The PDK used here is IHP SG13G2 with a modified .lib file: the timing, capacitance and power values were changed, while the .lef, .gds and wire RC files are unchanged. All results below are for the modified .lib, and differ from what the original PDK gives.

<file path="src/rtl/div_unit_if.sv">
// Handshake bundle between the EX stage and the
// multi-cycle divider.
interface div_unit_if #(
  parameter int WIDTH = 32
);
  logic               start;
  logic               is_signed;
  logic [WIDTH-1:0]   dividend;
  logic [WIDTH-1:0]   divisor;
  logic               flush;
  logic               busy;
  logic               done;
  logic [WIDTH-1:0]   hi;
  logic [WIDTH-1:0]   lo;
  logic [2*WIDTH-1:0] result;

  modport master (
    output start, is_signed,
    output dividend, divisor, flush,
    input  busy, done, hi, lo, result
  );

  modport slave (
    input  start, is_signed,
    input  dividend, divisor, flush,
    output busy, done, hi, lo, result
  );
endinterface

</file>
<file path="src/rtl/div_unit.sv">
// Radix-2 restoring DIV/DIVU for the EX stage.
// Result packs {hi,lo} = {remainder,quotient}.
module div_unit #(
  parameter int WIDTH = 32
) (
  input logic       clk,
  input logic       rst,
  div_unit_if.slave bus
);
  localparam int CW = $clog2(WIDTH) + 1;

  typedef enum logic [1:0] {
    IDLE,
    CALC,
    FIX,
    DONE
  } state_t;

  state_t state_q, state_d;

  logic [CW-1:0]    cnt_q;
  logic [WIDTH-1:0] rem_q;
  logic [WIDTH-1:0] quo_q;
  logic [WIDTH-1:0] dmag_q;
  logic [WIDTH-1:0] raw_q;
  logic [WIDTH-1:0] hi_q;
  logic [WIDTH-1:0] lo_q;
  logic             neg_a_q;
  logic             neg_b_q;
  logic             divzero_q;
  logic             busy_q;
  logic             done_q;

  logic             launch;
  logic             last;
  logic [WIDTH-1:0] a_mag;
  logic [WIDTH-1:0] b_mag;
  logic             a_neg;
  logic             b_neg;
  logic [WIDTH:0]   rem_sh;
  logic [WIDTH:0]   trial;
  logic [WIDTH-1:0] q_fix;
  logic [WIDTH-1:0] r_fix;

  assign launch = bus.start && !bus.flush;
  assign last   = cnt_q == CW'(WIDTH - 1);

  assign a_neg = bus.is_signed
               && bus.dividend[WIDTH-1];
  assign b_neg = bus.is_signed
               && bus.divisor[WIDTH-1];
  assign a_mag = a_neg ? -bus.dividend
                       : bus.dividend;
  assign b_mag = b_neg ? -bus.divisor
                       : bus.divisor;

  // quo_q doubles as the dividend shift register
  assign rem_sh = {rem_q, quo_q[WIDTH-1]};
  assign trial  = rem_sh - {1'b0, dmag_q};

  assign q_fix = (neg_a_q ^ neg_b_q) ? -quo_q
                                     : quo_q;
  assign r_fix = neg_a_q ? -rem_q : rem_q;

  always_comb begin
    state_d = state_q;
    unique case (state_q)
      IDLE: if (launch) state_d = CALC;
      CALC: begin
        if (bus.flush)  state_d = IDLE;
        else if (last)  state_d = FIX;
      end
      FIX:  state_d = bus.flush ? IDLE : DONE;
      DONE: state_d = IDLE;
      default: state_d = IDLE;
    endcase
  end

  always_ff @(posedge clk or posedge rst) begin
    if (rst) begin
      state_q <= IDLE;
      busy_q  <= 1'b0;
      done_q  <= 1'b0;
    end else begin
      state_q <= state_d;
      busy_q  <= (state_d == CALC)
              || (state_d == FIX);
      done_q  <= state_d == DONE;
    end
  end

  always_ff @(posedge clk or posedge rst) begin
    if (rst) begin
      cnt_q     <= '0;
      rem_q     <= '0;
      quo_q     <= '0;
      dmag_q    <= '0;
      raw_q     <= '0;
      hi_q      <= '0;
      lo_q      <= '0;
      neg_a_q   <= 1'b0;
      neg_b_q   <= 1'b0;
      divzero_q <= 1'b0;
    end else begin
      unique case (state_q)
        IDLE: begin
          if (launch) begin
            cnt_q     <= '0;
            rem_q     <= '0;
            quo_q     <= a_mag;
            dmag_q    <= b_mag;
            raw_q     <= bus.dividend;
            neg_a_q   <= a_neg;
            neg_b_q   <= b_neg;
            divzero_q <= bus.divisor == '0;
          end
        end
        CALC: begin
          if (!trial[WIDTH]) begin
            rem_q <= trial[WIDTH-1:0];
          end else begin
            rem_q <= rem_sh[WIDTH-1:0];
          end
          quo_q <= {quo_q[WIDTH-2:0],
                    ~trial[WIDTH]};
          cnt_q <= cnt_q + CW'(1);
        end
        FIX: begin
          if (!bus.flush) begin
            if (divzero_q) begin
              lo_q <= '1;
              hi_q <= raw_q;
            end else begin
              lo_q <= q_fix;
              hi_q <= r_fix;
            end
          end
        end
        default: ;
      endcase
    end
  end

  assign bus.busy   = busy_q;
  assign bus.done   = done_q;
  assign bus.hi     = hi_q;
  assign bus.lo     = lo_q;
  assign bus.result = {hi_q, lo_q};
endmodule
</file>
<file path="src/flat_wrapper.sv">
// flat-port wrapper written by rule: the top's interface ports become plain ports
module div_unit_flat 
#(
  parameter int WIDTH = 32
)
  (clk, rst, bus_start, bus_is_signed, bus_dividend, bus_divisor, bus_flush, bus_busy, bus_done, bus_hi, bus_lo, bus_result);
  div_unit_if #(.WIDTH(WIDTH)) bus_i ();
  input logic clk;
  input logic rst;
  input wire logic [$bits(bus_i.start)-1:0] bus_start;
  input wire logic [$bits(bus_i.is_signed)-1:0] bus_is_signed;
  input wire logic [$bits(bus_i.dividend)-1:0] bus_dividend;
  input wire logic [$bits(bus_i.divisor)-1:0] bus_divisor;
  input wire logic [$bits(bus_i.flush)-1:0] bus_flush;
  output wire logic [$bits(bus_i.busy)-1:0] bus_busy;
  output wire logic [$bits(bus_i.done)-1:0] bus_done;
  output wire logic [$bits(bus_i.hi)-1:0] bus_hi;
  output wire logic [$bits(bus_i.lo)-1:0] bus_lo;
  output wire logic [$bits(bus_i.result)-1:0] bus_result;
  assign bus_i.start = bus_start;
  assign bus_i.is_signed = bus_is_signed;
  assign bus_i.dividend = bus_dividend;
  assign bus_i.divisor = bus_divisor;
  assign bus_i.flush = bus_flush;
  assign bus_busy = bus_i.busy;
  assign bus_done = bus_i.done;
  assign bus_hi = bus_i.hi;
  assign bus_lo = bus_i.lo;
  assign bus_result = bus_i.result;
  div_unit #(.WIDTH(WIDTH)) u_core (.clk(clk), .rst(rst), .bus(bus_i));
endmodule
</file>
<file path="config.mk">
export PLATFORM = ihp-sg13g2
export DESIGN_NAME = div_unit_flat
export DESIGN_NICKNAME = d
export VERILOG_FILES = /design/src/rtl/div_unit_if.sv /design/src/rtl/div_unit.sv /design/src/flat_wrapper.sv
export SDC_FILE = /design/constraint.sdc
export NUM_CORES = 1
export LEC_CHECK = 0
export BUFFER_PORTS_ARGS = -buffer_cell sg13g2_buf_2
export CAP_MARGIN = 20
export CORE_MARGIN = 20
export CORE_UTILIZATION = 59
export DETAILED_ROUTE_END_ITERATION = 8
export LIB_FILES = /design/modified/sg13g2_stdcell_typ_1p20V_25C.lib
export PLACE_DENSITY = 0.83
export SYNTH_ARGS = -nofsm -noshare
export SYNTH_HDL_FRONTEND = slang
export SYNTH_SLANG_ARGS = --single-unit
export TNS_END_PERCENT = 100
</file>
<file path="constraint.sdc">
create_clock -name clk -period 5.4 [get_ports clk]
set_input_delay 1.08 -clock clk [delete_from_list [all_inputs] [get_ports clk]]
set_output_delay 1.08 -clock clk [all_outputs]
set_load 0.005 [all_outputs]
</file>
<file path="ihp-sg13g2_excerpts/config.mk">
# From ihp-sg13g2/config.mk (excerpt)
# A value set with ?= is a default, which the design's own settings replace.
export DONT_USE_CELLS += \
sg13g2_lgcp_1 \
sg13g2_sighold \
sg13g2_slgcp_1 \
sg13g2_dfrbp_2
export IO_PLACER_V ?= Metal2
export IO_PLACER_H ?= Metal3
export CORE_MARGIN ?= 17.5
export PLACE_DENSITY ?= 0.65
export MIN_ROUTING_LAYER    ?= Metal2
export MAX_ROUTING_LAYER    ?= Metal5
</file>
<file path="ihp-sg13g2_excerpts/tech.lef">
# From ihp-sg13g2/lef/sg13g2_tech.lef (excerpt)
LAYER Metal1
  TYPE ROUTING ;
  DIRECTION HORIZONTAL ;
  PITCH 0.42 ;
  WIDTH 0.16 ;
END Metal1
LAYER Metal2
  TYPE ROUTING ;
  DIRECTION VERTICAL ;
  PITCH 0.48 ;
  WIDTH 0.20 ;
END Metal2
LAYER Metal3
  TYPE ROUTING ;
  DIRECTION HORIZONTAL ;
  PITCH 0.42 ;
  WIDTH 0.20 ;
END Metal3
LAYER Metal4
  TYPE ROUTING ;
  DIRECTION VERTICAL ;
  PITCH 0.48 ;
  WIDTH 0.20 ;
END Metal4
LAYER Metal5
  TYPE ROUTING ;
  DIRECTION HORIZONTAL ;
  PITCH 0.42 ;
  WIDTH 0.20 ;
END Metal5
# From ihp-sg13g2/lef/sg13g2_stdcell.lef (excerpt)
SITE CoreSite
  CLASS CORE ;
  SIZE 0.48 BY 3.78 ;
END CoreSite
</file>
<file path="ihp-sg13g2_excerpts/setRC.tcl">
# From ihp-sg13g2/setRC.tcl (excerpt)
# Resistance in kohm and capacitance in pF, per um of wire. Final timing uses extracted values instead.
set_layer_rc -layer Metal2 -resistance 2.53519E-03 -capacitance 1.69121E-04
set_layer_rc -layer Metal3 -resistance 1.54329E-03 -capacitance 1.82832E-04
set_layer_rc -layer Metal4 -resistance 6.31424E-04 -capacitance 1.66454E-04
set_layer_rc -layer Metal5 -resistance 6.84051E-04 -capacitance 8.57431E-05
set_wire_rc -signal -resistance 2.07259E-03 -capacitance 1.73072E-04
set_wire_rc -clock -resistance 2.48603E-03 -capacitance 1.44812E-04
</file>
<file path="ihp-sg13g2_excerpts/modified/cells.lib">
/* Modified .lib (not the original IHP SG13G2 values) */
/* Excerpt of the modified library that the flow read. Cells: for some kinds of gate, the type with
   the most instances after synthesis of the first run. Some cells of the worst setup path after
   synthesis of the first run are included. Some of that path's arcs have their delay table, with
   only the index points near the path's slews and loads. Where several tables fit an arc's edges,
   the slowest sets its delay; tables that set no delay on this path are left out. The other tables
   are samples, cut to their first index points. Other cells, attributes and tables are omitted. */
/* /design/modified/sg13g2_stdcell_typ_1p20V_25C.lib (modified) */
library (sg13g2_stdcell_typ_1p20V_25C) {
  delay_model : table_lookup;
  capacitive_load_unit (1,pf);
  leakage_power_unit : "1pW";
  time_unit : "1ns";
  voltage_unit : "1V";
  input_threshold_pct_fall : 50;
  input_threshold_pct_rise : 50;
  nom_voltage : 1.2;
  output_threshold_pct_fall : 50;
  output_threshold_pct_rise : 50;
  slew_lower_threshold_pct_fall : 20;
  slew_lower_threshold_pct_rise : 20;
  slew_upper_threshold_pct_fall : 80;
  slew_upper_threshold_pct_rise : 80;
  power_lut_template (POWER_7x7ds1) {
    variable_1 : input_transition_time;
    variable_2 : total_output_net_capacitance;
  }
  lu_table_template (TIMING_DELAY_7x7ds1) {
    variable_1 : input_net_transition;
    variable_2 : total_output_net_capacitance;
  }
  power_lut_template (passive_POWER_7x1ds1) {
    variable_1 : input_transition_time;
  }
  cell (sg13g2_a21oi_1) {
    area : 9.072;
    cell_leakage_power : 201.48;
    pin (Y) {
      direction : "output";
      function : "!((A1*A2)+B1)";
      max_capacitance : 0.3;
      timing () {
        related_pin : "A1";
        timing_sense : negative_unate;
        timing_type : combinational;
        cell_rise (TIMING_DELAY_7x7ds1) {
          index_1 ("0.0186, 0.0966, 0.174");
          index_2 ("0.001, 0.0234, 0.039");
          values ( \
            "0.0375282, 0.142962, 0.214989", \
            "0.0581182, 0.16893, 0.241295", \
            "0.0693893, 0.190762, 0.264048" \
          );
        }
      }
    }
    pin (A1) {
      direction : "input";
      capacitance : 0.00229058;
      rise_capacitance : 0.0022693;
      fall_capacitance : 0.00231186;
    }
    pin (A2) {
      direction : "input";
      capacitance : 0.00231761;
      rise_capacitance : 0.00235282;
      fall_capacitance : 0.0022824;
    }
    pin (B1) {
      direction : "input";
      capacitance : 0.0021875;
      rise_capacitance : 0.00224109;
      fall_capacitance : 0.00213392;
    }
  }
  cell (sg13g2_and2_1) {
    area : 9.072;
    cell_leakage_power : 308.246;
    pin (X) {
      direction : "output";
      function : "(A*B)";
      max_capacitance : 0.3;
      timing () {
        related_pin : "A";
        timing_sense : positive_unate;
        timing_type : combinational;
        cell_rise (TIMING_DELAY_7x7ds1) {
          index_1 ("0.0186, 0.0966, 0.174");
          index_2 ("0.001, 0.0234, 0.039");
          values ( \
            "0.0669605, 0.136433, 0.180573", \
            "0.0994721, 0.169927, 0.213991", \
            "0.120807, 0.192097, 0.236388" \
          );
        }
      }
    }
    pin (A) {
      direction : "input";
      capacitance : 0.00233916;
      rise_capacitance : 0.00234082;
      fall_capacitance : 0.00233748;
    }
    pin (B) {
      direction : "input";
      capacitance : 0.00233323;
      rise_capacitance : 0.00238234;
      fall_capacitance : 0.00228412;
    }
  }
  cell (sg13g2_buf_1) {
    area : 7.2576;
    cell_leakage_power : 197.467;
    pin (X) {
      direction : "output";
      function : "A";
      max_capacitance : 0.3;
      internal_power () {
        related_pin : "A";
        rise_power (POWER_7x7ds1) {
          index_1 ("0.0186, 0.0966");
          index_2 ("0.001, 0.0234");
          values ( \
            "0.00634301, 0.00679811", \
            "0.00604179, 0.00641481" \
          );
        }
      }
    }
    pin (A) {
      direction : "input";
      capacitance : 0.00169754;
      rise_capacitance : 0.00171955;
      fall_capacitance : 0.00167554;
    }
  }
  cell (sg13g2_buf_2) {
    area : 9.072;
    pin (X) {
      direction : "output";
      function : "A";
      max_capacitance : 0.6;
      timing () {
        related_pin : "A";
        timing_sense : positive_unate;
        timing_type : combinational;
        cell_fall (TIMING_DELAY_7x7ds1) {
          index_1 ("0.0186, 0.0966");
          index_2 ("0.001, 0.0468");
          values ( \
            "0.0482277, 0.0968287", \
            "0.0768897, 0.126518" \
          );
        }
      }
    }
    pin (A) {
      direction : "input";
      capacitance : 0.00196444;
      rise_capacitance : 0.00199725;
      fall_capacitance : 0.00193164;
    }
  }
  cell (sg13g2_dfrbpq_1) {
    area : 48.9888;
    cell_leakage_power : 929.139;
    pin (Q) {
      direction : "output";
      function : "IQ";
      max_capacitance : 0.3;
      timing () {
        related_pin : "CLK";
        timing_sense : non_unate;
        timing_type : rising_edge;
        cell_rise (TIMING_DELAY_7x7ds1) {
          index_1 ("0.0186, 0.0966");
          index_2 ("0.001, 0.0234");
          values ( \
            "0.184448, 0.261436", \
            "0.228782, 0.306448" \
          );
        }
      }
    }
    pin (CLK) {
      direction : "input";
      capacitance : 0.00288047;
      rise_capacitance : 0.00308812;
      fall_capacitance : 0.0026382;
      internal_power () {
        rise_power (passive_POWER_7x1ds1) {
          index_1 ("0.0186, 0.0966, 0.174");
          values ( \
            "0.00950025, 0.00916803, 0.00919073" \
          );
        }
      }
    }
    pin (D) {
      direction : "input";
      capacitance : 0.0014764;
      rise_capacitance : 0.00146591;
      fall_capacitance : 0.00148691;
    }
    pin (RESET_B) {
      direction : "input";
      capacitance : 0.00529013;
      rise_capacitance : 0.00530045;
      fall_capacitance : 0.00528152;
    }
    ff (IQ,IQN) {
      clear : "RESET_B'";
      clocked_on : "CLK";
      next_state : "D";
    }
  }
  cell (sg13g2_inv_1) {
    area : 5.4432;
    cell_leakage_power : 127.266;
    pin (Y) {
      direction : "output";
      function : "!(A)";
      max_capacitance : 0.3;
      timing () {
        related_pin : "A";
        timing_sense : negative_unate;
        timing_type : combinational;
        cell_rise (TIMING_DELAY_7x7ds1) {
          index_1 ("0.0186, 0.0966");
          index_2 ("0.001, 0.0234, 0.039");
          values ( \
            "0.01748, 0.0721624, 0.108916", \
            "0.0338584, 0.108272, 0.146491" \
          );
        }
      }
    }
    pin (A) {
      direction : "input";
      capacitance : 0.00252336;
      rise_capacitance : 0.0025689;
      fall_capacitance : 0.00247782;
    }
  }
  cell (sg13g2_mux2_1) {
    area : 18.144;
    cell_leakage_power : 458.191;
    pin (X) {
      direction : "output";
      function : "(!S*A0)+(S*A1)";
      max_capacitance : 0.3;
      timing () {
        related_pin : "A0";
        timing_sense : positive_unate;
        timing_type : combinational;
        cell_rise (TIMING_DELAY_7x7ds1) {
          index_1 ("0.0186, 0.0966");
          index_2 ("0.001, 0.0234");
          values ( \
            "0.0832059, 0.157582", \
            "0.120608, 0.195335" \
          );
        }
      }
    }
    pin (A0) {
      direction : "input";
      capacitance : 0.0020298;
      rise_capacitance : 0.0020608;
      fall_capacitance : 0.0019988;
    }
    pin (A1) {
      direction : "input";
      capacitance : 0.00210577;
      rise_capacitance : 0.00213664;
      fall_capacitance : 0.00207489;
    }
    pin (S) {
      direction : "input";
      capacitance : 0.00368673;
      rise_capacitance : 0.00372051;
      fall_capacitance : 0.00365294;
    }
  }
  cell (sg13g2_nand2_1) {
    area : 7.2576;
    cell_leakage_power : 85.3079;
    pin (Y) {
      direction : "output";
      function : "!(A*B)";
      max_capacitance : 0.3;
      internal_power () {
        related_pin : "B";
        rise_power (POWER_7x7ds1) {
          index_1 ("0.0186, 0.0966, 0.174");
          index_2 ("0.001, 0.0234, 0.039");
          values ( \
            "0.00147698, 0.00158869, 0.00157", \
            "0.00136147, 0.00148561, 0.00148955", \
            "0.00144956, 0.00143892, 0.00146702" \
          );
        }
      }
    }
    pin (A) {
      direction : "input";
      capacitance : 0.00256848;
      rise_capacitance : 0.0026056;
      fall_capacitance : 0.00253136;
    }
    pin (B) {
      direction : "input";
      capacitance : 0.00265053;
      rise_capacitance : 0.00275547;
      fall_capacitance : 0.00254558;
    }
  }
  cell (sg13g2_nand4_1) {
    area : 10.8864;
    pin (Y) {
      direction : "output";
      function : "!(A*B*C*D)";
      max_capacitance : 0.3;
      timing () {
        related_pin : "D";
        timing_sense : negative_unate;
        timing_type : combinational;
        cell_fall (TIMING_DELAY_7x7ds1) {
          index_1 ("0.0966, 0.174, 0.3294");
          index_2 ("0.001, 0.0234");
          values ( \
            "0.157751, 0.420478", \
            "0.183425, 0.454482", \
            "0.22111, 0.513322" \
          );
        }
      }
    }
    pin (A) {
      direction : "input";
      capacitance : 0.00255522;
      rise_capacitance : 0.0025832;
      fall_capacitance : 0.00252723;
    }
    pin (B) {
      direction : "input";
      capacitance : 0.0026792;
      rise_capacitance : 0.00276521;
      fall_capacitance : 0.00259318;
    }
    pin (C) {
      direction : "input";
      capacitance : 0.00269587;
      rise_capacitance : 0.00279319;
      fall_capacitance : 0.00259855;
    }
    pin (D) {
      direction : "input";
      capacitance : 0.00266941;
      rise_capacitance : 0.00277793;
      fall_capacitance : 0.0025609;
    }
  }
  cell (sg13g2_nor2_1) {
    area : 7.2576;
    cell_leakage_power : 91.2159;
    pin (Y) {
      direction : "output";
      function : "!(A+B)";
      max_capacitance : 0.3;
    }
    pin (A) {
      direction : "input";
      capacitance : 0.00246295;
      rise_capacitance : 0.00243987;
      fall_capacitance : 0.00248604;
    }
    pin (B) {
      direction : "input";
      capacitance : 0.00236444;
      rise_capacitance : 0.00242414;
      fall_capacitance : 0.00230473;
    }
  }
  cell (sg13g2_nor4_2) {
    area : 21.7728;
    pin (Y) {
      direction : "output";
      function : "!(A+B+C+D)";
      max_capacitance : 0.6;
      timing () {
        related_pin : "C";
        timing_sense : negative_unate;
        timing_type : combinational;
        cell_rise (TIMING_DELAY_7x7ds1) {
          index_1 ("0.0186, 0.0966, 0.174");
          index_2 ("0.001, 0.0468, 0.078");
          values ( \
            "0.131745, 0.527769, 0.793365", \
            "0.165838, 0.565386, 0.831786", \
            "0.188755, 0.60036, 0.867105" \
          );
        }
      }
    }
    pin (A) {
      direction : "input";
      capacitance : 0.00466469;
      rise_capacitance : 0.0046108;
      fall_capacitance : 0.00471857;
    }
    pin (B) {
      direction : "input";
      capacitance : 0.0046309;
      rise_capacitance : 0.00461685;
      fall_capacitance : 0.00464495;
    }
    pin (C) {
      direction : "input";
      capacitance : 0.00459437;
      rise_capacitance : 0.00461712;
      fall_capacitance : 0.00457162;
    }
    pin (D) {
      direction : "input";
      capacitance : 0.00448252;
      rise_capacitance : 0.00463213;
      fall_capacitance : 0.0043329;
    }
  }
  cell (sg13g2_o21ai_1) {
    area : 9.072;
    cell_leakage_power : 163.366;
    pin (Y) {
      direction : "output";
      function : "!((A1+A2)*B1)";
      max_capacitance : 0.3;
      timing () {
        related_pin : "B1";
        timing_sense : negative_unate;
        timing_type : combinational;
        when : "(!A1 * A2)";
        cell_rise (TIMING_DELAY_7x7ds1) {
          index_1 ("0.0186, 0.0966");
          index_2 ("0.001, 0.0234");
          values ( \
            "0.0217554, 0.0862063", \
            "0.0414934, 0.122222" \
          );
        }
      }
    }
    pin (A1) {
      direction : "input";
      capacitance : 0.00273096;
      rise_capacitance : 0.00280599;
      fall_capacitance : 0.00265593;
    }
    pin (A2) {
      direction : "input";
      capacitance : 0.00270589;
      rise_capacitance : 0.00285731;
      fall_capacitance : 0.00255446;
    }
    pin (B1) {
      direction : "input";
      capacitance : 0.0025998;
      rise_capacitance : 0.00267269;
      fall_capacitance : 0.00252691;
    }
  }
  cell (sg13g2_or3_1) {
    area : 12.7008;
    pin (X) {
      direction : "output";
      function : "(A+B+C)";
      max_capacitance : 0.3;
      timing () {
        related_pin : "A";
        timing_sense : positive_unate;
        timing_type : combinational;
        cell_fall (TIMING_DELAY_7x7ds1) {
          index_1 ("0.0186, 0.0966, 0.174");
          index_2 ("0.001, 0.0234, 0.039");
          values ( \
            "0.105042, 0.164248, 0.194168", \
            "0.126379, 0.185707, 0.215909", \
            "0.141273, 0.201536, 0.231769" \
          );
        }
      }
    }
    pin (A) {
      direction : "input";
      capacitance : 0.00241263;
      rise_capacitance : 0.00242247;
      fall_capacitance : 0.0024028;
    }
    pin (B) {
      direction : "input";
      capacitance : 0.0023507;
      rise_capacitance : 0.00238487;
      fall_capacitance : 0.00231652;
    }
    pin (C) {
      direction : "input";
      capacitance : 0.00223486;
      rise_capacitance : 0.00232443;
      fall_capacitance : 0.00214531;
    }
  }
  cell (sg13g2_or4_1) {
    area : 14.5152;
    cell_leakage_power : 182.44;
    pin (X) {
      direction : "output";
      function : "(A+B+C+D)";
      max_capacitance : 0.3;
    }
    pin (A) {
      direction : "input";
      capacitance : 0.0024067;
      rise_capacitance : 0.00241895;
      fall_capacitance : 0.00239445;
    }
    pin (B) {
      direction : "input";
      capacitance : 0.00232235;
      rise_capacitance : 0.00235499;
      fall_capacitance : 0.00228972;
    }
    pin (C) {
      direction : "input";
      capacitance : 0.00229188;
      rise_capacitance : 0.00233929;
      fall_capacitance : 0.00224448;
    }
    pin (D) {
      direction : "input";
      capacitance : 0.00221553;
      rise_capacitance : 0.00231251;
      fall_capacitance : 0.00211855;
    }
  }
  cell (sg13g2_xnor2_1) {
    area : 14.5152;
    cell_leakage_power : 259.04;
    pin (Y) {
      direction : "output";
      function : "!(A^B)";
      max_capacitance : 0.3;
      timing () {
        related_pin : "A";
        timing_sense : non_unate;
        timing_type : combinational;
        cell_rise (TIMING_DELAY_7x7ds1) {
          index_1 ("0.0186, 0.0966, 0.174");
          index_2 ("0.001, 0.0234, 0.039");
          values ( \
            "0.0467806, 0.160317, 0.237658", \
            "0.0704665, 0.187981, 0.265636", \
            "0.0851806, 0.211876, 0.290201" \
          );
        }
      }
    }
    pin (A) {
      direction : "input";
      capacitance : 0.00607153;
      rise_capacitance : 0.00610738;
      fall_capacitance : 0.00603569;
    }
    pin (B) {
      direction : "input";
      capacitance : 0.00549537;
      rise_capacitance : 0.00551838;
      fall_capacitance : 0.00547237;
    }
  }
}
</file>
Results with the modified .lib:
; Use of the excerpt's cells after synthesis of the first run
[synth_cells_by_type]
columns = lib_cell, n, area_um2
row1 = buf_1, 236, 1712.8
row2 = nand2_1, 220, 1596.7
row3 = dfrbpq_1, 205, 10042.7
row4 = o21ai_1, 165, 1496.9
row5 = nor2_1, 119, 863.7
row6 = inv_1, 94, 511.7
row7 = xnor2_1, 88, 1277.3
row8 = a21oi_1, 76, 689.5
row9 = mux2_1, 35, 635.0
row10 = nand4_1, 35, 381.0
row11 = and2_1, 17, 154.2
row12 = or4_1, 11, 159.7
row13 = or3_1, 10, 127.0
row14 = nor4_2, 7, 152.4
row15 = buf_2, 2, 18.1
row16 = other types (17), 378, 4161.5
row17 = total, 1698, 23980.2

; Worst setup path after synthesis of the first run, arc by arc
; No wires, ideal clock.
[synth_launch]
kind = in2reg
port_arrival_ns = 1.0800
[synth_path_arcs]
columns = lib_cell, pins, edges, in_slew_ns, fanout, load_cap_pF, arc_delay_ns, t_out_ns
row1 = or3_1, A->X, fall->fall, 0.0000, 1, 0.0027, 0.1043, 1.1843
row2 = buf_4, A->X, fall->fall, 0.0262, 5, 0.0144, 0.0596, 1.2439
row3 = nor4_2, C->Y, fall->rise, 0.0209, 3, 0.0080, 0.1929, 1.4368
row4 = nand4_1, D->Y, rise->fall, 0.1856, 4, 0.0115, 0.3135, 1.7503
row5 = nor4_2, D->Y, fall->rise, 0.2418, 3, 0.0075, 0.2282, 1.9786
row6 = nand3_1, C->Y, rise->fall, 0.2180, 3, 0.0092, 0.2373, 2.2159
row7 = nor4_2, D->Y, fall->rise, 0.1653, 7, 0.0164, 0.2870, 2.5028
row8 = nand3b_1, B->Y, rise->fall, 0.3025, 2, 0.0046, 0.2134, 2.7162
row9 = or2_1, B->X, fall->fall, 0.1454, 1, 0.0019, 0.1067, 2.8228
row10 = buf_2, A->X, fall->fall, 0.0224, 4, 0.0116, 0.0609, 2.8837
row11 = or4_1, D->X, fall->fall, 0.0246, 2, 0.0072, 0.1316, 3.0153
row12 = nand2_2, B->Y, fall->rise, 0.0437, 1, 0.0028, 0.0510, 3.0663
row13 = nand3_1, C->Y, rise->fall, 0.0348, 1, 0.0025, 0.1041, 3.1704
row14 = o21ai_1, B1->Y, fall->rise, 0.0736, 1, 0.0015, 0.0372, 3.2077
[synth_capture]
arrival_time_ns = 3.2077
t_required_ns = 5.2523
setup_slack_ns = 2.0447

Results with the modified .lib:
==> impl_metrics.ini, run 1 <==
[run_status]
status = complete, no violations

[cells_and_area]
final_cells = 1839
seq_area_um2 = 10040
post-route-util_pct = 67.05
area_growth_pct = 10.52
fillCellCount = 1922
multiInputGateArea_um2 = 11680
postLayoutCellArea_um2 = 26510
antenna_cells = 0
fin_nets = 1907
drive_gt1_share_pct = 13.27

[timing]
fanout_violations = 0
finClkSkew_ns = 0.01066
setup_viol = 0
tightest_slew_ns = 1.123
setup-tns-final_ns = 0
hold_viol = 0
relSlewSlack_pct = 55.19
timing.final.crit_period_ns = 3.599
slew_viol_final = 0
whs_ns = 0.3177
max_freq_ghz = 0.2778
rsz0062_at_grt = no
fin_crit_sh_pct = 66.65

[synth]
yosys_register_bits = 205
synth.mux.area_fraction_pct = 2.648
synth-compound-area-share_pct = 15.15
yosysWarnings = 1
synth_area_um2 = 23980
synth_comb_area_leader = simple AND/OR/NAND/NOR gates
avgSynthCellArea_um2 = 14.12
yosysUniqueCellTypes = 32
synth_top_flop_cell = dfrbpq_1
synth_nets = 1767
synth-simple-area-share_pct = 22.49
yosysSeqAreaShare_pct = 41.88
synth_xor_area_share_pct = 8.414
synth_cells = 1698

[global_route]
first_global_vias = 11625
grt_use_total_pct = 11.25
overflow = 0
grt_pass1_wl_um = 78870
antenna_found_initial = 0
grt_max_degree = 9

[power]
leakage_nw = 1246
vdd_drop_max_mv = 5.123
p_per_area_nw_per_um2 = 182.9

[place]
dp_cells = 1805
port_buffers = 198
place_congestion = 0.5719
dpl_cell_area_um2 = 25110
detailed_place_hpwl_um = 41320

[floorplanning]
initial_core_util_pct = 60.67
design.core.area_um2 = 39530
num_rows = 52
die_x_um = 241.6
die-area_um2 = 58380
die_h_um = 241.6
well_tap_count = 0
ios = 199

[routing]
drt-metal2-wl_um = 26520
post_drt_wl_per_cell_um = 27.96
dr.pass1.iters = 5
dr_wl_metal4_um = 2442
ant_nets = 0
routed-wl-metal3_um = 22320
drtIter0Drc = 949
drc_errors = 0
vias = 11956
wl_um = 51410
via_per_inst = 6.501

[cts]
cts_setup_buffers = 0
cts_buffer_depth = 3
cts_tree = done
root_buffer = buf_8
cts.sinks = 205
cts-buffers-inserted = 31
hold_buffers = 0
post_cts_resized = 0
clk_pin_slew_ns = 0.02
htree_num_levels = 2
clock_latency_ns = 0.21

[worst_hold_path]
hp-class = reg2reg

[critical_path]
cp_max_fo = 6
worstPathArrival_ns = 3.65
start_kind = primary input
worstReg2RegStart = u_core.rem_q[17]
r2r-end = u_core.rem_q[0]
cp-end-kind = flop
r2r_cells = 16
critPathLaunch = bus_dividend[0]
ff2ff_setup_slack_ns = 2.26
crit_type = in2reg
crit_path_end = u_core.quo_q[30]
crit_required_ns = 5.45

[run]
cap_violations = 0
## cells in the final DEF, fill, tap and decap left out, drive strengths merged, types with 25 or more instances in the layout
cell type    n
buf        379
dfrbpq     205
nor3        38
nand3       68
a22oi       67
a21oi       76
nor2b       30
nand2      223
a21o        43
mux2        35
xnor2       88
xor2        51
o21ai      165
nor2       119
nand2b      25
inv         95
nand4       35
## metrics by stage
stage               setup WS [ns]  power, mW
CTS                         1.829      4.823
floorplan                  0.9064      3.121
global route                1.477      5.081
finish                      1.801      4.848
global placement            1.678      3.428
detailed placement          1.608      3.492
## metal layers
metal | part of all wire, % | global-route usage [%] | vias to the layer above
Metal2 | 52 | 28.66 | 5471
Metal4 | 4.8 | 0.1796 | 15
Metal3 | 43 | 17.41 | 412
Metal1 | - | - | 6058
Metal5 | 0.25 | 0 | -
## cell families after synthesis
family                 count (synthesis)
AO/OA/AOI/OAI                        363
multiplexers                          35
flip-flops                           205
XOR/XNOR                             139
buffers and inverters                333
AND/OR/NAND/NOR                      623
## registers in the layout (all words and copies together) (netlist names)
register,flops
u_core.bus.hi,32
u_core.bus.lo,32
u_core.dmag_q,32
u_core.quo_q,32
u_core.raw_q,32
u_core.rem_q,32
u_core.cnt_q,6
u_core.state_q,2
u_core.bus.busy,1
u_core.bus.done,1
u_core.divzero_q,1
u_core.neg_a_q,1
u_core.neg_b_q,1
## final cells by class
type                            count  area share [%]
Clock buffer                       33           5.237
Clock inverter                      1         0.04107
Inverter                           94           1.930
Multi-Input combinational cell   1160           44.08
Sequential cell                   205           37.89
Timing Repair Buffer              346           10.83
## how the worst min path moves through the flow
stage,endpoint,start,depth (start not counted)
final,u_core.cnt_q[4],u_core.cnt_q[4],1
after global routing,u_core.cnt_q[4],u_core.cnt_q[4],1
after CTS,u_core.cnt_q[3],u_core.cnt_q[3],1
after detailed placement,u_core.raw_q[31],u_core.raw_q[31],2
after global placement,u_core.bus.lo[6],u_core.bus.lo[6],2
after floorplan,u_core.raw_q[31],u_core.raw_q[31],2
## where the power goes
part	internal, mW	switching [mW]
logic	0.474	0.801
clock network	0.911	0.411
registers	2.05	0.198
## cells in the mapped netlist (all sizes together) (38+ instances only)
cell type | count | area (µm²)
a21o | 43 | 546.1
a21oi | 76 | 689.5
a22oi | 67 | 726.9
buf | 239 | 1745
dfrbpq | 205 | 10040
inv | 94 | 511.7
nand2 | 223 | 1629
nand3 | 68 | 616.9
nor2 | 119 | 863.7
nor3 | 38 | 352.0
o21ai | 165 | 1497
xnor2 | 88 | 1277
xor2 | 51 | 740.3
## critical path: stages
cell and delay, ns:
buf_2 0.07, nor4_1 0.38, and4_1 0.26, nand2b_1 0.15
or3_1 0.16, nor4_2 0.26, and4_1 0.26, nand2_2 0.15
nor2b_2 0.16, nand2_2 0.13, nor3_1 0.27, nand3_1 0.21
nand4_1 0.11
Note: power is estimated with default switching activity, not from simulation.
==> run 2: changes to the inputs <==
--- a/config.mk
+++ b/config.mk
@@ -5,6 +5,7 @@
 export SDC_FILE = /design/constraint.sdc
 export NUM_CORES = 1
 export LEC_CHECK = 0
+export ABC_AREA = 1
 export BUFFER_PORTS_ARGS = -buffer_cell sg13g2_buf_2
 export CAP_MARGIN = 20
 export CORE_MARGIN = 20
==> constraint.sdc (replaced) <==
create_clock -name clk -period 3.5 [get_ports clk]
set_input_delay 0.7 -clock clk [delete_from_list [all_inputs] [get_ports clk]]
set_output_delay 0.7 -clock clk [all_outputs]
set_load 0.005 [all_outputs]
Results with the modified .lib:
==> run 2 against run 1 <==
The flow now finishes with violations (negative setup slack); clock-buffer cell count did not move; cell count rose by 9.2%; combinational power rose by 16%; critical path type unchanged.
==> impl_metrics.ini, run 2 <==
[power]
power_frac_comb_pct = 21.5
p_switching_mw = 1.817
p_seq_share_pct = 48.7
totalPowerFinal_mw = 6.898
p_int_mw = 5.080
vdd_drop_max_mv = 17.51
leakage_nw = 1147
switching_share_pct = 26.34
p_per_area_nw_per_um2 = 256.4
pwr-share-clk_pct = 29.8

[cells_and_area]
fin_nets = 2077
final_cell_mix = a21oi_1 (254), buf_1 (245), buf_2 (208)
final_cells = 2009
drive_gt1_share_pct = 16.77
multiInputGateArea_um2 = 10380
fillCellCount = 1795
final_common_cell = a21oi_1
antenna_cells = 0
seq_area_um2 = 10050
area_growth_pct = 17.53

[global_route]
grt_max_degree = 9
antenna_found_initial = 0
grt_use_metal3_pct = 16.64
grt.busiest_layer = Metal2
grt_pass1_wl_um = 75890
overflow = 0
grt_use_total_pct = 11.21
first_global_vias = 11692
grt_util_metal4_pct = 0.5858
metal2_usage_pct = 28.99

[timing]
fin_ws_ns = -0.2060
tightest_slew_ns = 0.5533
fin_crit_sh_pct = 105.9
max_freq_ghz = 0.2698
slew_viol_final = 0
whs_ns = 0.3090
setup-tns-final_ns = -0.8387
rsz0062_at_grt = yes
fanout_violations = 0
finClkSkew_ns = 0.005673
timing.final.crit_period_ns = 3.706
setup_viol = 7
relSlewSlack_pct = 77.93
hold_viol = 0

[floorplanning]
die_x_um = 237.0
design.core.area_um2 = 37940
die-area_um2 = 56160
ios = 199
initial_core_util_pct = 60.34
die_h_um = 237.0
num_rows = 51
well_tap_count = 0

[routing]
via_per_inst = 6.045
dr.pass1.iters = 6
drc_errors = 0
vias = 12144
post_drt_wl_per_cell_um = 24.76
drtIter0Drc = 884
wl_um = 49740
ant_nets = 0

[run_status]
status = complete, but fails checks
violations = negative setup slack

[worst_hold_path]
hp-class = reg2reg

[synth]
yosysUniqueCellTypes = 29
synth_top_area_share_pct = 43.87
yosys_register_bits = 205
synth_top_flop_cell = dfrbpq_1
yosysWarnings = 1
avgSynthCellArea_um2 = 13.64
synth.most_common_cell = a21oi_1
synth_common_cells = a21oi_1 (260), inv_1 (210), dfrbpq_1 (205)
synth_area_um2 = 22890
synth.area.top_cells = dfrbpq_1 (44%), a21oi_1 (10%), nor2_1 (6.2%), xnor2_1 (5.4%), nand2_1 (5.3%)
synth_cells = 1679
synth_nets = 1748
yosysSeqAreaShare_pct = 43.87
synth_top_area_cell = dfrbpq_1

[place]
place_ws_ns = -0.3062
port_buffers = 198
place_congestion = 0.5568
detailed_place_hpwl_um = 38070
dp_cells = 1900

[run]
cap_violations = 0

[cts]
cts.sinks = 205
cts-buffers-inserted = 31
clk_pin_slew_ns = 0.02
cts_tree = done
clock_latency_ns = 0.21
htree_num_levels = 2
root_buffer = buf_8
cts_buffer_depth = 3

[critical_path]
worst_path_largest_cell_delay_ns = 0.16
cp-end-kind = flop
cp_max_fo = 2
start_kind = primary input
cp_common_cell = nor2_2
crit_path_top_delay_cell = nand2b_1
crit_type = in2reg
crit_required_ns = 3.55
worstPathArrival_ns = 3.76
-- run 2: cell types whose count changed after synthesis, moves of 16 or more --
cell / before / now
a21oi_1: 76 / 260
inv_1: 94 / 210
buf_1: 236 / 149
nor2_1: 119 / 194
nand2_1: 220 / 167
o21ai_1: 165 / 125
mux2_1: 35 / 0
nor3_1: 37 / 4
nand3_1: 68 / 37
nand4_1: 35 / 5
nor2b_1: 29 / 1
nor2_2: 0 / 16
xor2_1: 51 / 35
-- run 2: worst paths after layout --
kind,cells after the start,end,slack [ns],start
hold reg to reg,2,u_core.cnt_q[4],0.31,u_core.cnt_q[4]
max in group asynchronous,7,u_core.dmag_q[21],1.84,rst
min in group asynchronous,2,u_core.raw_q[0],0.73,rst
setup reg to reg,34,u_core.bus.lo[31],0.09,u_core.quo_q[2]
setup / recovery,34,u_core.divzero_q,-0.21,bus_divisor[0]
hold / removal,2,u_core.cnt_q[4],0.31,u_core.cnt_q[4]
-- run 2: metrics by stage --
step / utilization (%) / cell area (µm²)
2_1_floorplan: - / 22900
3_3_place_gp: 65.10 / 24700
3_5_place_dp: 65.10 / 24700
4_1_cts: 69.48 / 26360
5_1_grt: 70.92 / 26910
6_report: 70.92 / 26910
-- run 2: final cells by class --
cell class | count | share of cell area, %
Multi-Input combinational cell | 1090 | 38.58
Sequential cell | 205 | 37.36
Timing Repair Buffer | 456 | 14.05
Clock buffer | 33 | 5.158
Inverter | 224 | 4.815
Clock inverter | 1 | 0.04046
-- run 2: routing by layer --
metal   share of wire (%)  routed length (µm)  vias up
Metal3                 41               20250      424
Metal4                4.9                2460        4
Metal1                  -                   -     6170
Metal5              0.010                   5        -
Metal2                 54               27020     5546
-- run 2: worst max-delay path, delay by kind of cell --
kind            cells  cell delay [ns]
simple gates       27             2.62
buf+inv             6             0.35
compound gates      1             0.09
-- run 2: logic make-up after synthesis --
kind of cell / Yosys count / share of synthesized area [%]
simple gates: 495 / 17.39
compound gates: 475 / 19.80
buf+inv: 384 / 11.33
flops: 205 / 43.87
xor+xnor: 120 / 7.609
-- run 2: timing repair --
action	4_1_cts	5_1_grt
setup endpoints to repair	6	58
gates resized for setup	2	59
pin swaps	2	20
setup buffers	35	51
hold buffers	0	0
-- run 2: power groups by stage --
| stage | clock network [mW] | logic [mW] | registers (mW) |
|---|---|---|---|
| final | 2.06 | 1.48 | 3.36 |
| after detailed placement | 0 | 1.38 | 3.36 |
| after CTS | 2.06 | 1.39 | 3.35 |
| after floorplan | 0 | 1.15 | 3.23 |
| after global routing | 2.14 | 1.67 | 3.40 |
| after global placement | 0 | 1.31 | 3.35 |
==> run 3: changes to the inputs <==
--- a/config.mk
+++ b/config.mk
@@ -13,6 +13,7 @@
 export DETAILED_ROUTE_END_ITERATION = 8
 export LIB_FILES = /design/modified/sg13g2_stdcell_typ_1p20V_25C.lib
 export PLACE_DENSITY = 0.83
+export SKIP_CTS_REPAIR_TIMING = 1
 export SYNTH_ARGS = -nofsm -noshare
 export SYNTH_HDL_FRONTEND = slang
 export SYNTH_SLANG_ARGS = --single-unit
==> constraint.sdc (replaced) <==
create_clock -name clk -period 3.5 [get_ports clk]
set_input_delay 0.7 -clock clk [delete_from_list [all_inputs] [get_ports clk]]
set_output_delay 0.7 -clock clk [all_outputs]
set_load 0.01 [all_outputs]
Results with the modified .lib:
==> run 3 against run 2 <==
The flow still finishes with violations (negative setup slack); via count fell by 1.5%; cell count is 1.3% lower; critical path depth did not move; clock skew about the same; sequential power about the same; cell area fell by 0.75%; routed wire length fell by 1.9%; die area stayed put; register-to-register slack improved by 0.05 ns; critical endpoint unchanged; largest cell class unchanged; largest power group unchanged; highest routed layer unchanged.
==> impl_metrics.ini, run 3 (synthesis gave the netlist of run 2 again) <==
[run_status]
status = complete, but fails checks
violations = negative setup slack

[routing]
wl_um = 48820
vias = 11967
via_per_inst = 6.035
dr.pass1.iters = 6
drc_errors = 0
post_drt_wl_per_cell_um = 24.62
ant_nets = 0
drtIter0Drc = 784

[worst_hold_path]
hp-class = reg2reg

[power]
switching_share_pct = 26.27
p_per_area_nw_per_um2 = 258.0
vdd_drop_max_mv = 17.53
power_frac_comb_pct = 21.4
p_seq_share_pct = 48.7
pwr-share-clk_pct = 29.8
p_switching_mw = 1.810
p_int_mw = 5.080
leakage_nw = 1150

[run]
cap_violations = 0

[place]
dpl_cell_area_um2 = 24700
place_congestion = 0.5568
detailed_place_hpwl_um = 38070
place_ws_ns = -0.3062
port_buffers = 198

[timing]
finClkSkew_ns = 0.005436
setup-tns-final_ns = -1.038
max_freq_ghz = 0.2672
tightest_slew_ns = 0.5450
fanout_violations = 0
timing.final.crit_period_ns = 3.742
hold_viol = 0
fin_crit_sh_pct = 106.9
setup_viol = 6
slew_viol_final = 0
relSlewSlack_pct = 78.26
fin_ws_ns = -0.2419
rsz0062_at_grt = yes

[cells_and_area]
multiInputGateArea_um2 = 10370
fillCellCount = 1827
antenna_cells = 0
final_common_cell = a21oi_1
area_growth_pct = 16.65
post-route-util_pct = 70.39
drive_gt1_share_pct = 16.84
seq_area_um2 = 10050
postLayoutCellArea_um2 = 26710
fin_nets = 2051
final_cell_mix = a21oi_1 (256), buf_1 (220), buf_2 (207)

[floorplanning]
die_x_um = 237.0
well_tap_count = 0
die_h_um = 237.0
design.core.area_um2 = 37940
initial_core_util_pct = 60.34
ios = 199
num_rows = 51
die-area_um2 = 56160

[global_route]
overflow = 0
grt_use_total_pct = 10.95
antenna_found_initial = 0
grt_max_degree = 9
grt_pass1_wl_um = 74240
first_global_vias = 11462

[cts]
cts.sinks = 205
clock_latency_ns = 0.21
htree_num_levels = 2
root_buffer = buf_8
cts_buffer_depth = 3
cts_tree = done
clk_pin_slew_ns = 0.02
cts-buffers-inserted = 31

[critical_path]
crit_path_top_delay_cell = nand2b_1
cp-end-kind = flop
cp_max_fo = 2
crit_type = in2reg
start_kind = primary input
worstPathArrival_ns = 3.80
crit_required_ns = 3.56
cp_common_cell = nor2_2
worst_path_largest_cell_delay_ns = 0.15
## run 3: cell count changes in the layout (fill, tap and decap cells not counted), sizes merged
cell,delta
buf,-26
## run 3: worst max-delay path: cells and delay by family
kind,cells,cell delay [ns]
buffers and inverters,6,0.34
AND/OR/NAND/NOR,27,2.72
AO/OA/AOI/OAI,1,0.07
## run 3: stage by stage
step	total power [mW]	hold slack, ns	cells
6_report	6.891	0.3071	1983
5_1_grt	7.205	0.3206	1983
3_3_place_gp	4.660	0.2922	1900
2_1_floorplan	4.380	0.2824	1679
4_1_cts	6.803	0.3053	1934
3_5_place_dp	4.740	0.2986	1900
## run 3: worst paths after layout
kind                                       from           endpoint  slack, ns  depth (start not counted)
worst max-delay path             bus_divisor[0]   u_core.divzero_q      -0.24                         34
worst min-delay path            u_core.cnt_q[4]    u_core.cnt_q[4]       0.31                          2
worst max register to register  u_core.quo_q[2]  u_core.bus.lo[31]       0.14                         34
worst min register to register  u_core.cnt_q[4]    u_core.cnt_q[4]       0.31                          2
max in group asynchronous                   rst   u_core.dmag_q[9]       1.84                          8
min in group asynchronous                   rst    u_core.raw_q[0]       0.73                          2
## run 3: final cells by class
cell class | count | share of cell area (%)
Multi-Input combinational cell | 1090 | 38.83
Sequential cell | 205 | 37.64
Timing Repair Buffer | 430 | 13.44
Clock buffer | 33 | 5.197
Inverter | 224 | 4.851
Clock inverter | 1 | 0.04076
## run 3: power groups by stage
stage / Clock [mW] / Combinational [mW] / Sequential (mW)
after CTS: 2.06 / 1.39 / 3.35
after floorplan: 0 / 1.15 / 3.23
after detailed placement: 0 / 1.38 / 3.36
final: 2.06 / 1.48 / 3.36
after global placement: 0 / 1.31 / 3.35
after global routing: 2.14 / 1.67 / 3.40
## run 3: layer usage
metal	vias to the layer above	routed length, µm	GRT usage, %
Metal1	6121	-	-
Metal3	401	20030	16.42
Metal5	-	14	0
Metal4	5	2363	0.1562
Metal2	5440	26410	28.52
